## config.mk

```make
export PLATFORM = ihp-sg13g2
export DESIGN_NAME = m_ai_turn_sequencer
export DESIGN_NICKNAME = d
export VERILOG_FILES = /design/src/rtl/m_ai_turn_sequencer.sv
export SDC_FILE = /design/constraint.sdc
export NUM_CORES = 1
export LEC_CHECK = 0
export ABC_CLOCK_PERIOD_IN_PS = 9200
export BUFFER_PORTS_ARGS = -buffer_cell sg13g2_buf_2
export CORE_AREA = 17 17 199 202
export CTS_BUF_LIST = sg13g2_buf_8
export CTS_CLUSTER_DIAMETER = 30
export DETAILED_ROUTE_END_ITERATION = 16
export DIE_AREA = 0 0 216 219
export PLACE_DENSITY_LB_ADDON = 0.2
export SLEW_MARGIN = 20
export SYNTH_ARGS = -nofsm -noshare
export SYNTH_HDL_FRONTEND = slang
export SYNTH_SLANG_ARGS = --single-unit
```

## constraint.sdc

```tcl
create_clock -name w_clk -period 9.2 [get_ports w_clk]
set_input_delay 1.84 -clock w_clk [delete_from_list [all_inputs] [get_ports w_clk]]
set_output_delay 1.84 -clock w_clk [all_outputs]
set_load 0.05 [all_outputs]
```

## src/rtl/m_ai_turn_sequencer.sv

```systemverilog
// CPU turn sequencer around the game-tree search: latch board, launch search,
// validate the returned column (or fall back), and apply the move.
module m_ai_turn_sequencer #(
  parameter int NUM_COLS = 7,
  parameter int NUM_ROWS = 6,
  parameter int FIELD_W  = 42,
  parameter int CNT_W    = 3,
  parameter int COL_W    = 3,
  parameter int TIMEOUT  = 1000000
) (
  input  logic                      w_clk,
  input  logic                      w_rst,
  input  logic                      i_start,
  input  logic                      i_abort,
  input  logic [FIELD_W-1:0]        i_me_field,
  input  logic [FIELD_W-1:0]        i_op_field,
  input  logic [NUM_COLS*CNT_W-1:0] i_piled_array,
  output logic                      o_tree_en,
  output logic                      o_tree_rst,
  output logic [FIELD_W-1:0]        o_tree_me_field,
  output logic [FIELD_W-1:0]        o_tree_op_field,
  output logic [NUM_COLS*CNT_W-1:0] o_tree_piled_array,
  input  logic                      i_tree_valid,
  input  logic                      i_tree_finished,
  input  logic [COL_W-1:0]          i_tree_col,
  output logic                      o_busy,
  output logic                      o_done,
  output logic [COL_W-1:0]          o_col,
  output logic [1:0]                o_status,
  output logic [FIELD_W-1:0]        o_me_field_next,
  output logic [NUM_COLS*CNT_W-1:0] o_piled_array_next
);

  // state  | meaning
  // IDLE   | waiting for i_start
  // LAUNCH | o_tree_en pulse, counter cleared
  // WAIT   | search running, timeout counter active
  // CHECK  | validate captured column
  // APPLY  | result registers valid, o_done pulse
  localparam logic [2:0] S_IDLE   = 3'd0;
  localparam logic [2:0] S_LAUNCH = 3'd1;
  localparam logic [2:0] S_WAIT   = 3'd2;
  localparam logic [2:0] S_CHECK  = 3'd3;
  localparam logic [2:0] S_APPLY  = 3'd4;

  localparam int               PILE_W   = NUM_COLS * CNT_W;
  localparam logic [31:0]      CNT_LAST = 32'(TIMEOUT - 1);
  localparam logic [CNT_W-1:0] ROWS_C   = CNT_W'(NUM_ROWS);

  logic [2:0]         state_q, state_d;
  logic [31:0]        cnt_q, cnt_d;
  logic [COL_W-1:0]   tcol_q;
  logic [FIELD_W-1:0] me_next_d;
  logic [PILE_W-1:0]  piled_next_d;
  logic [COL_W-1:0]   fb_col, apply_col;
  logic [1:0]         status_d;
  logic               fb_found, tcol_ok, in_full, latch, load_res, tree_rst;

  always_comb begin
    in_full  = 1'b1;
    fb_col   = '0;
    fb_found = 1'b0;
    tcol_ok  = 1'b0;
    for (int c = 0; c < NUM_COLS; c++) begin
      if (i_piled_array[c*CNT_W +: CNT_W] < ROWS_C) in_full = 1'b0;
      if (!fb_found && o_tree_piled_array[c*CNT_W +: CNT_W] < ROWS_C) begin
        fb_col   = COL_W'(c);
        fb_found = 1'b1;
      end
      if (tcol_q == COL_W'(c) && o_tree_piled_array[c*CNT_W +: CNT_W] < ROWS_C) tcol_ok = 1'b1;
    end
  end

  // Move application: drop the stone on top of the chosen column's pile.
  always_comb begin
    apply_col    = (state_q == S_CHECK && tcol_ok) ? tcol_q : fb_col;
    me_next_d    = o_tree_me_field;
    piled_next_d = o_tree_piled_array;
    for (int c = 0; c < NUM_COLS; c++) begin
      if (apply_col == COL_W'(c)) begin
        piled_next_d[c*CNT_W +: CNT_W] = o_tree_piled_array[c*CNT_W +: CNT_W] + CNT_W'(1);
        for (int r = 0; r < NUM_ROWS; r++) begin
          if (o_tree_piled_array[c*CNT_W +: CNT_W] == CNT_W'(r)) me_next_d[c*NUM_ROWS + r] = 1'b1;
        end
      end
    end
  end

  always_comb begin
    state_d  = state_q;
    cnt_d    = cnt_q;
    status_d = 2'b00;
    latch    = 1'b0;
    load_res = 1'b0;
    tree_rst = 1'b0;
    case (state_q)
      S_IDLE: begin
        if (i_start) begin
          latch   = 1'b1;
          state_d = in_full ? S_APPLY : S_LAUNCH;
        end
      end
      S_LAUNCH: begin
        cnt_d = '0;
        if (i_abort) begin
          tree_rst = 1'b1;
          state_d  = S_IDLE;
        end else begin
          state_d = S_WAIT;
        end
      end
      S_WAIT: begin
        cnt_d = (cnt_q == '1) ? cnt_q : cnt_q + 32'd1;
        if (i_abort) begin
          tree_rst = 1'b1;
          state_d  = S_IDLE;
        end else if (i_tree_valid && i_tree_finished) begin
          state_d = S_CHECK;
        end else if (cnt_q == CNT_LAST) begin
          tree_rst = 1'b1;
          status_d = 2'b11;
          load_res = 1'b1;
          state_d  = S_APPLY;
        end
      end
      S_CHECK: begin
        if (i_abort) begin
          tree_rst = 1'b1;
          state_d  = S_IDLE;
        end else begin
          status_d = tcol_ok ? 2'b00 : 2'b01;
          load_res = 1'b1;
          state_d  = S_APPLY;
        end
      end
      S_APPLY: state_d = S_IDLE;
      default: state_d = S_IDLE;
    endcase
  end

  always_ff @(posedge w_clk or posedge w_rst) begin
    if (w_rst) begin
      state_q            <= S_IDLE;
      cnt_q              <= '0;
      tcol_q             <= '0;
      o_tree_me_field    <= '0;
      o_tree_op_field    <= '0;
      o_tree_piled_array <= '0;
      o_col              <= '0;
      o_status           <= '0;
      o_me_field_next    <= '0;
      o_piled_array_next <= '0;
    end else begin
      state_q <= state_d;
      cnt_q   <= cnt_d;
      if (latch) begin
        o_tree_me_field    <= i_me_field;
        o_tree_op_field    <= i_op_field;
        o_tree_piled_array <= i_piled_array;
      end
      if (state_q == S_WAIT && i_tree_valid && i_tree_finished) tcol_q <= i_tree_col;
      // A full board skips the search; the result is the untouched input board.
      if (latch && in_full) begin
        o_col              <= '0;
        o_status           <= 2'b10;
        o_me_field_next    <= i_me_field;
        o_piled_array_next <= i_piled_array;
      end else if (load_res) begin
        o_col              <= apply_col;
        o_status           <= status_d;
        o_me_field_next    <= me_next_d;
        o_piled_array_next <= piled_next_d;
      end
    end
  end

  assign o_tree_en  = (state_q == S_LAUNCH);
  assign o_tree_rst = tree_rst;
  assign o_busy     = (state_q != S_IDLE);
  assign o_done     = (state_q == S_APPLY);

endmodule
```

# [Word level (Yosys, flattened, before mapping)]
# Cells that the tools add are included.
# Widths: inputs -> output; s select.
[totals] in_bits=114 reg_bits=211 wordCells=245
[classes] magnitude_cmp=14 reduce_logical=40 addsub=8 eq_ne=56 mux=117
[ops] operator="$mux 42" count=2
[ops] operator="$mux 1" count=73
[ops] operator="$pmux 32 s2" count=1
[ops] operator="$eq 3x3->1 const B" count=21
[ops] operator="$mux 3" count=21
[ops] operator="$eq 3x2->1 const B" count=20
[ops] operator="$lt 3x3->1 const B" count=14
[ops] operator="$mux 21" count=2
[ops] operator="$mux 6" count=7
[ops] operator="$add 32x1->32 const B" count=1
[ops] operator="$eq 32x20->1 const B" count=1
[ops] operator="$eq 32x32->1 const B" count=1
[ops] operator="$mux 32" count=1
[ops] operator="$eq 3x1->1 const B" count=10
[ops] operator="$logic_not 3->1" count=10
[ops] operator="$add 3x1->3 const B" count=7
[ops] operator="$logic_and 1x1->1" count=18
[ops] operator="$mux 2" count=6
[ops] operator="$pmux 3 s4" count=1
[ops] operator="$logic_not 1->1" count=6
[ops] operator="$ne 2x2->1 const B" count=2
[ops] operator="$ne 4x4->1 const B" count=1
[ops] operator="$pmux 1 s2" count=2
[ops] operator="$pmux 2 s2" count=1
[ops] operator="4 further kinds" count=6

# [Depth between registers and ports, before layout]
# Gate-level depths: netlist of the first run.
[logic_depth] word_depth=25 mapped_depth=14 depth_no_buf=9

# [Worst setup path before layout of the first run]
# No wires, ideal clock.
[synth_timing] path_type="in2out" startpoint="input port i_tree_finished" endpoint="output port o_tree_rst" path_buffers=0 setup_slack_ps=4822 stages=5 t_required_ps=7360 arrival_ps=2538 path_cell_list="nand2_1 -> nand2_1 -> nor2_1 -> nor2_1 -> nor3_1"
[synth_via] elab_chain_len=4
[synth_lines] element="start: declaration" line_no="24" source="input logic i_tree_finished,"
[synth_lines] element="$logic_and 1x1->1" line_no="117" source="end else if (i_tree_valid && i_tree_finished) begin"
[synth_lines] element="$mux 1" line_no="117"
[synth_lines] element="$mux 1" line_no="114" source="if (i_abort) begin"
[synth_lines] element="$pmux 1 s2" line_no="96" source="case (state_q)"
[synth_lines] element="end: declaration" line_no="19" source="output logic o_tree_rst,"
# No other way between the ends.

# [Final worst setup path of the first run]
# Same ends and word-level chain as after synthesis.

==> results of run 1 <==
[cell usage after synthesis, types with 6 or more instances]
master and instances:
o21ai_1 120, buf_4 15, nor4_1 15, nor2b_1 13, nand4_1 18, mux2_1 126, and2_1 22, a22oi_1 32
inv_1 43, nor3_1 35, dfrbpq_1 211, nand2b_1 30, a21o_1 16, a221oi_1 9, buf_2 26, and3_1 6
or2_1 10, nor2_1 53, and4_1 6, buf_1 47, nand2_1 79, buf_8 6, nand3_1 23, xnor2_1 9
a21oi_1 43
[metal layers]
layer | wire length (um) | vias up
Metal1 | - | 4577
Metal2 | 22430 | 4234
Metal5 | 24 | -
Metal4 | 1622 | 2
Metal3 | 19680 | 226
[through the flow]
stage | hold WS [ns] | instance area [um2] | cells
after floorplan | 0.2760 | 19160 | 1042
after global placement | 0.2715 | 21610 | 1342
after detailed placement | 0.2750 | 21610 | 1342
after CTS | 0.2836 | 23600 | 1449
after global routing | 0.2965 | 23600 | 1449
final | 0.2813 | 23600 | 1449
[path summary, 6_finish.rpt]
check,depth (start not counted),slack (ns),endpoint,from
max,7,4.96,o_tree_rst,i_tree_finished
min,2,0.28,o_me_field_next[6],o_me_field_next[6]
max reg2reg,11,7.06,o_me_field_next[23],state_q[0]
min reg2reg,2,0.28,o_me_field_next[6],o_me_field_next[6]
max in group asynchronous,7,6.15,o_tree_me_field[39],w_rst
min in group asynchronous,2,1.94,cnt_q[2],w_rst
[logic make-up (layout without fill, tap and decap cells)]
logic type | Yosys count | after routing | synth area share
XOR/XNOR | 12 | 12 | 0.009092
AND/OR/NAND/NOR | 334 | 334 | 0.1570
buffers and inverters | 138 | 545 | 0.06147
multiplexers | 126 | 126 | 0.1193
flip-flops | 211 | 211 | 0.5396
AO/OA/AOI/OAI | 221 | 221 | 0.1135
[worst max-delay path, cell delays in order]
cell	delay [ns]
buf_2	0.06
nand2_1	0.07
nand2_1	0.08
nor2_1	0.07
nor2_1	0.04
nor3_1	0.08
buf_2	0.17
[registers in the layout (all words and copies together), names as in the netlist]
name                cells
cnt_q                  32
o_col                   3
o_me_field_next        42
o_piled_array_next     21
o_status                2
o_tree_me_field        42
o_tree_op_field        42
o_tree_piled_array     21
state_q                 3
tcol_q                  3
[power breakdown]
group | internal, W | total [W] | switching, W
sequential | 0.00175 | 0.00194 | 0.000188
clock | 0.000606 | 0.000926 | 0.000320
combinational | 0.000554 | 0.00162 | 0.00107
total | 0.00291 | 0.00449 | 0.00157
[cell type report]
cell class                      instances  area, um2
Clock buffer                           74       1745
Fill cell                            1456       9322
Multi-Input combinational cell        693       7644
Timing Repair Buffer                  394       3386
Sequential cell                       211      10340
Clock inverter                         33      244.9
Inverter                               44      241.3
==> results.py, run 1 <==
metrics = {
    "timing": {
        "clock_skew_ns": 0.01416,
        "max_freq_mhz": 235.7,
        "setup-tns-final_ns": 0,
        "rsz0062_at_grt": "false",
        "drv_fanout": 0,
        "fin_crit_sh": 0.4611,
        "slew_violations": 0,
        "finalSetupViolCount": 0,
        "worstMarginPinSlew_ns": 0.6192,
        "max_slew_margin": 0.7531,
        "hold_viol": 0,
        "layout_setup_ws_ns": 4.958,
        "min_period_ns": 4.242,
    },
    "clock_network": {
        "path_clk_slew_ns": 0.03,
        "cts_tree": "done",
        "clk_path_buf_depth": 3,
        "postCtsResizedCells": 0,
        "cts.sinks": 211,
        "ctsHoldBuffers": 0,
        "cts_buffers": 62,
        "clock-root-buffer": "buf_8",
        "htree_num_levels": 3,
        "cts_setup_buffers": 0,
        "clk_latency_ns": 0.30,
    },
    "global_routing": {
        "grt_pass1_vias": 9159,
        "grt_use_total": 0.1185,
        "grt_overflow": 0,
        "grt_max_degree": 9,
        "grt_util_metal3": 0.1862,
        "grt_pass1_wl_um": 65610,
        "grt_antenna_before_repair": 0,
        "use_metal2": 0.2971,
        "use_metal4": 0.004411,
        "busiest_layer": "Metal2",
    },
    "synthesis": {
        "yosys.area.top_type_share": 0.5396,
        "synthesis.area_mm2": 0.01916,
        "ys_warn_count": 1,
        "synth_area_leader_cell": "dfrbpq_1",
        "ys_types": 38,
        "seq_area_frac_synth": 0.5396,
        "synth_area_leaders": "dfrbpq_1 (54%), mux2_1 (12%), o21ai_1 (5.7%), nand2_1 (3.0%), a21oi_1 (2.0%)",
        "postSynthAreaPerCell_um2": 18.39,
        "synth-seq-cells": 211,
        "synth_nets": 1156,
        "dominantRegCellSynth": "dfrbpq_1",
        "syn_inst": 1042,
    },
    "cells_and_area": {
        "final_cell_mix": "buf_2 (290), dfrbpq_1 (211), mux2_1 (126)",
        "post-route-util": 0.7168,
        "area_growth_pct": 23.17,
        "antenna_cells": 0,
        "final_common_cell": "buf_2",
        "drive_above_1_share": 0.2774,
        "fin_nets": 1520,
    },
    "floorplan": {
        "start_util": 0.5820,
        "coreArea_mm2": 0.03292,
        "die_h_um": 219,
        "die_x_um": 216,
        "tap_cells": 0,
        "num_rows": 48,
        "dieArea_mm2": 0.04730,
        "io_pins": 291,
    },
    "route": {
        "drtIter0Drc": 466,
        "post-route-drc-count": 0,
        "vias_per_cell": 6.238,
        "routed_wirelength_um": 43760,
        "dr_total_vias": 9039,
        "postRouteAntennaNets": 0,
        "wl_per_cell_um": 30.20,
        "drt_first_pass_iters": 5,
    },
    "worst_setup_path": {
        "startpoint_type": "primary input",
        "critPathCaptureType": "output pin",
        "worstSetupPathType": "primary input to output pin",
        "cp_max_fo": 4,
        "crit_arrival_ns": 2.40,
        "critPathRequiredTime_ns": 7.36,
    },
    "power": {
        "cellPowerDensity_mw_per_mm2": 190.1,
        "ir_drop_mv": 4.282,
        "p_leak_nw": 766.0,
        "p_total_w": 0.004486,
    },
    "place": {
        "routabilityCongestion": 0.5907,
        "post-place-ws_ns": 4.966,
        "dp_hpwl_um": 34650,
        "port_buffers": 290,
    },
    "run": {
        "maxCapViolCount": 0,
    },
    "min_path": {
        "hp-class": "flop to flop",
    },
    "outcome": {
        "status": "completed",
    },
}
Power figures use the tool's default switching activity.
==> run 2, diff against run 1 <==
--- a/config.mk
+++ b/config.mk
@@ -5,13 +5,13 @@
 export SDC_FILE = /design/constraint.sdc
 export NUM_CORES = 1
 export LEC_CHECK = 0
-export ABC_CLOCK_PERIOD_IN_PS = 9200
+export ABC_CLOCK_PERIOD_IN_PS = 3900
 export BUFFER_PORTS_ARGS = -buffer_cell sg13g2_buf_2
-export CORE_AREA = 17 17 199 202
+export CORE_AREA = 17 17 214 217
 export CTS_BUF_LIST = sg13g2_buf_8
 export CTS_CLUSTER_DIAMETER = 30
 export DETAILED_ROUTE_END_ITERATION = 16
-export DIE_AREA = 0 0 216 219
+export DIE_AREA = 0 0 231 234
 export PLACE_DENSITY_LB_ADDON = 0.2
 export SLEW_MARGIN = 20
 export SYNTH_ARGS = -nofsm -noshare
==> constraint.sdc (replaced) <==
create_clock -name w_clk -period 3.9 [get_ports w_clk]
set_input_delay 0.78 -clock w_clk [delete_from_list [all_inputs] [get_ports w_clk]]
set_output_delay 0.78 -clock w_clk [all_outputs]
set_load 0.05 [all_outputs]
==> run 2 against run 1 <==
  * The run now ends with fanout limit unresolved
  * Total power is 150% higher
  * Sequential share of layout area is 0.77 points lower
  * Setup slack worse by 3.6 ns
  * Design area is 1.8% higher
  * Flip-flop and latch count stayed put
  * Routed wire length is 4.9% higher
  * Die area is 14% higher
  * Combinational power is 140% higher
  * Register-to-register slack worse by 5.6 ns
  * Critical path type is now flop to output pin
  * Largest cell class unchanged
  * Largest power group unchanged
==> results.py, run 2 (same netlist as run 1, synthesis figures left out) <==
metrics = {
    "route": {
        "drt_first_pass_iters": 5,
        "postRouteAntennaNets": 0,
        "routed_wirelength_um": 45890,
        "post-route-drc-count": 0,
        "drtIter0Drc": 559,
        "wl_per_cell_um": 31.28,
        "vias_per_cell": 6.257,
        "dr_total_vias": 9179,
    },
    "floorplan": {
        "tap_cells": 0,
        "io_pins": 291,
        "die_h_um": 234,
        "coreArea_mm2": 0.03859,
        "start_util": 0.4965,
        "num_rows": 52,
        "dieArea_mm2": 0.05405,
        "die_x_um": 231,
    },
    "place": {
        "routabilityCongestion": 0.5725,
        "dp_hpwl_um": 36050,
        "port_buffers": 290,
        "placedCellCount": 1347,
        "placed_cell_area_mm2": 0.02165,
    },
    "timing": {
        "hold_ws_ns": 0.2873,
        "clock_skew_ns": 0.01462,
        "setup-tns-final_ns": 0,
        "finalSetupViolCount": 0,
        "min_period_ns": 2.496,
        "fin_crit_sh": 0.6400,
        "drv_fanout": 1,
        "worstMarginPinSlew_ns": 0.4308,
        "rsz0062_at_grt": "false",
        "max_slew_margin": 0.8282,
        "hold_viol": 0,
        "slew_violations": 0,
        "max_freq_mhz": 400.7,
    },
    "worst_setup_path": {
        "path_depth": 8,
        "critPathRequiredTime_ns": 3.12,
        "startpoint": "cnt_q[1]",
        "critPathCaptureType": "output pin",
        "critPathSlowestCell": "and4_1",
        "cpPeakStageDelay_ns": 0.26,
        "crit_end": "o_tree_rst",
        "timing.rr.end": "o_me_field_next[27]",
        "r2r_slack_ns": 1.41,
        "reg2reg_depth": 10,
        "crit_family": "simple AND/OR/NAND/NOR gates",
        "cp_max_fo": 7,
        "reg2reg_from": "state_q[2]",
        "crit_buf_inv": 1,
        "crit_arrival_ns": 1.72,
        "worstSetupPathType": "flop to output pin",
        "path_cells": "and4_1 -> and2_1 -> and4_1 -> nand2_1 -> nor2_1 -> nor2_1 -> nor3_1 -> buf_2",
        "startpoint_type": "flop",
    },
    "global_routing": {
        "grt_max_degree": 17,
        "grt_use_total": 0.1086,
        "grt_overflow": 0,
        "grt_antenna_before_repair": 0,
        "grt_pass1_wl_um": 68130,
        "grt_pass1_vias": 9375,
    },
    "power": {
        "p_leak_nw": 1085,
        "ir_drop_mv": 6.501,
        "cellPowerDensity_mw_per_mm2": 458.5,
    },
    "clock_network": {
        "cts_buffers": 79,
        "cts.sinks": 211,
        "clk_path_buf_depth": 3,
        "postCtsResizedCells": 0,
        "clk_latency_ns": 0.32,
        "clock-root-buffer": "buf_8",
        "cts_setup_buffers": 0,
        "htree_num_levels": 4,
        "cts_tree": "done",
        "ctsHoldBuffers": 0,
        "path_clk_slew_ns": 0.03,
    },
    "cells_and_area": {
        "final_common_cell": "buf_2",
        "nFillCells": 1961,
        "area_growth_pct": 25.38,
        "final_cell_area_mm2": 0.02402,
        "layout.cells.non_filler": 1467,
        "fin_nets": 1542,
        "drive_above_1_share": 0.2808,
        "post-route-util": 0.6225,
        "final_cell_mix": "buf_2 (290), dfrbpq_1 (211), mux2_1 (126)",
        "top_regs": "o_me_field_next: 42 flops, o_tree_me_field: 42 flops, o_tree_op_field: 42 flops",
        "antenna_cells": 0,
    },
    "outcome": {
        "status": "complete, but fails checks",
        "violations": "fanout limit",
    },
    "min_path": {
        "hp-class": "flop to flop",
    },
    "run": {
        "maxCapViolCount": 0,
    },
}
==> run 2: per-layer routing <==
metal   global-route usage  share of wire  wire [um]
Metal4            0.002195          0.039       1769
Metal5                   0        0.00076         35
Metal3              0.1776           0.46      21090
Metal2              0.2645           0.50      23000
==> run 2: worst min-delay path: cells and delay by family (launching register included) <==
kind / cells / cell delay (ns)
flip-flops: 1 / 0.18
AND/OR/NAND/NOR: 1 / 0.04
AO/OA/AOI/OAI: 1 / 0.04
==> run 2: worst min path at each step <==
stage                                      from                    end  slack (ns)  cells past startpoint
after floorplan                       cnt_q[19]              cnt_q[19]        0.28                      2
after global placement    o_piled_array_next[3]  o_piled_array_next[3]        0.27                      2
after detailed placement    o_me_field_next[11]    o_me_field_next[11]        0.28                      2
after CTS                   o_me_field_next[11]    o_me_field_next[11]        0.28                      2
after global routing        o_me_field_next[11]    o_me_field_next[11]        0.30                      2
final                       o_me_field_next[33]    o_me_field_next[33]        0.29                      2
==> run 2: metrics by stage <==
stage | total power, W | worst slack (ns)
after floorplan | 0.007340 | 1.099
after global placement | 0.008406 | 1.208
after detailed placement | 0.008451 | 1.122
after CTS | 0.01104 | 1.390
after global routing | 0.01143 | 1.194
final | 0.01101 | 1.404
==> run 2: final cells by class <==
type | instances | area [um2] | area share
Timing Repair Buffer | 399 | 3422 | 0.1425
Clock inverter | 28 | 205.0 | 0.008535
Multi-Input combinational cell | 693 | 7644 | 0.3182
Sequential cell | 211 | 10340 | 0.4303
Clock buffer | 92 | 2170 | 0.09034
Inverter | 44 | 243.1 | 0.01012
==> run 2: power by group <==
group | internal [W] | switching, W
combinational | 0.00131 | 0.00254
clock | 0.00176 | 0.000817
sequential | 0.00414 | 0.000453
total | 0.00720 | 0.00381
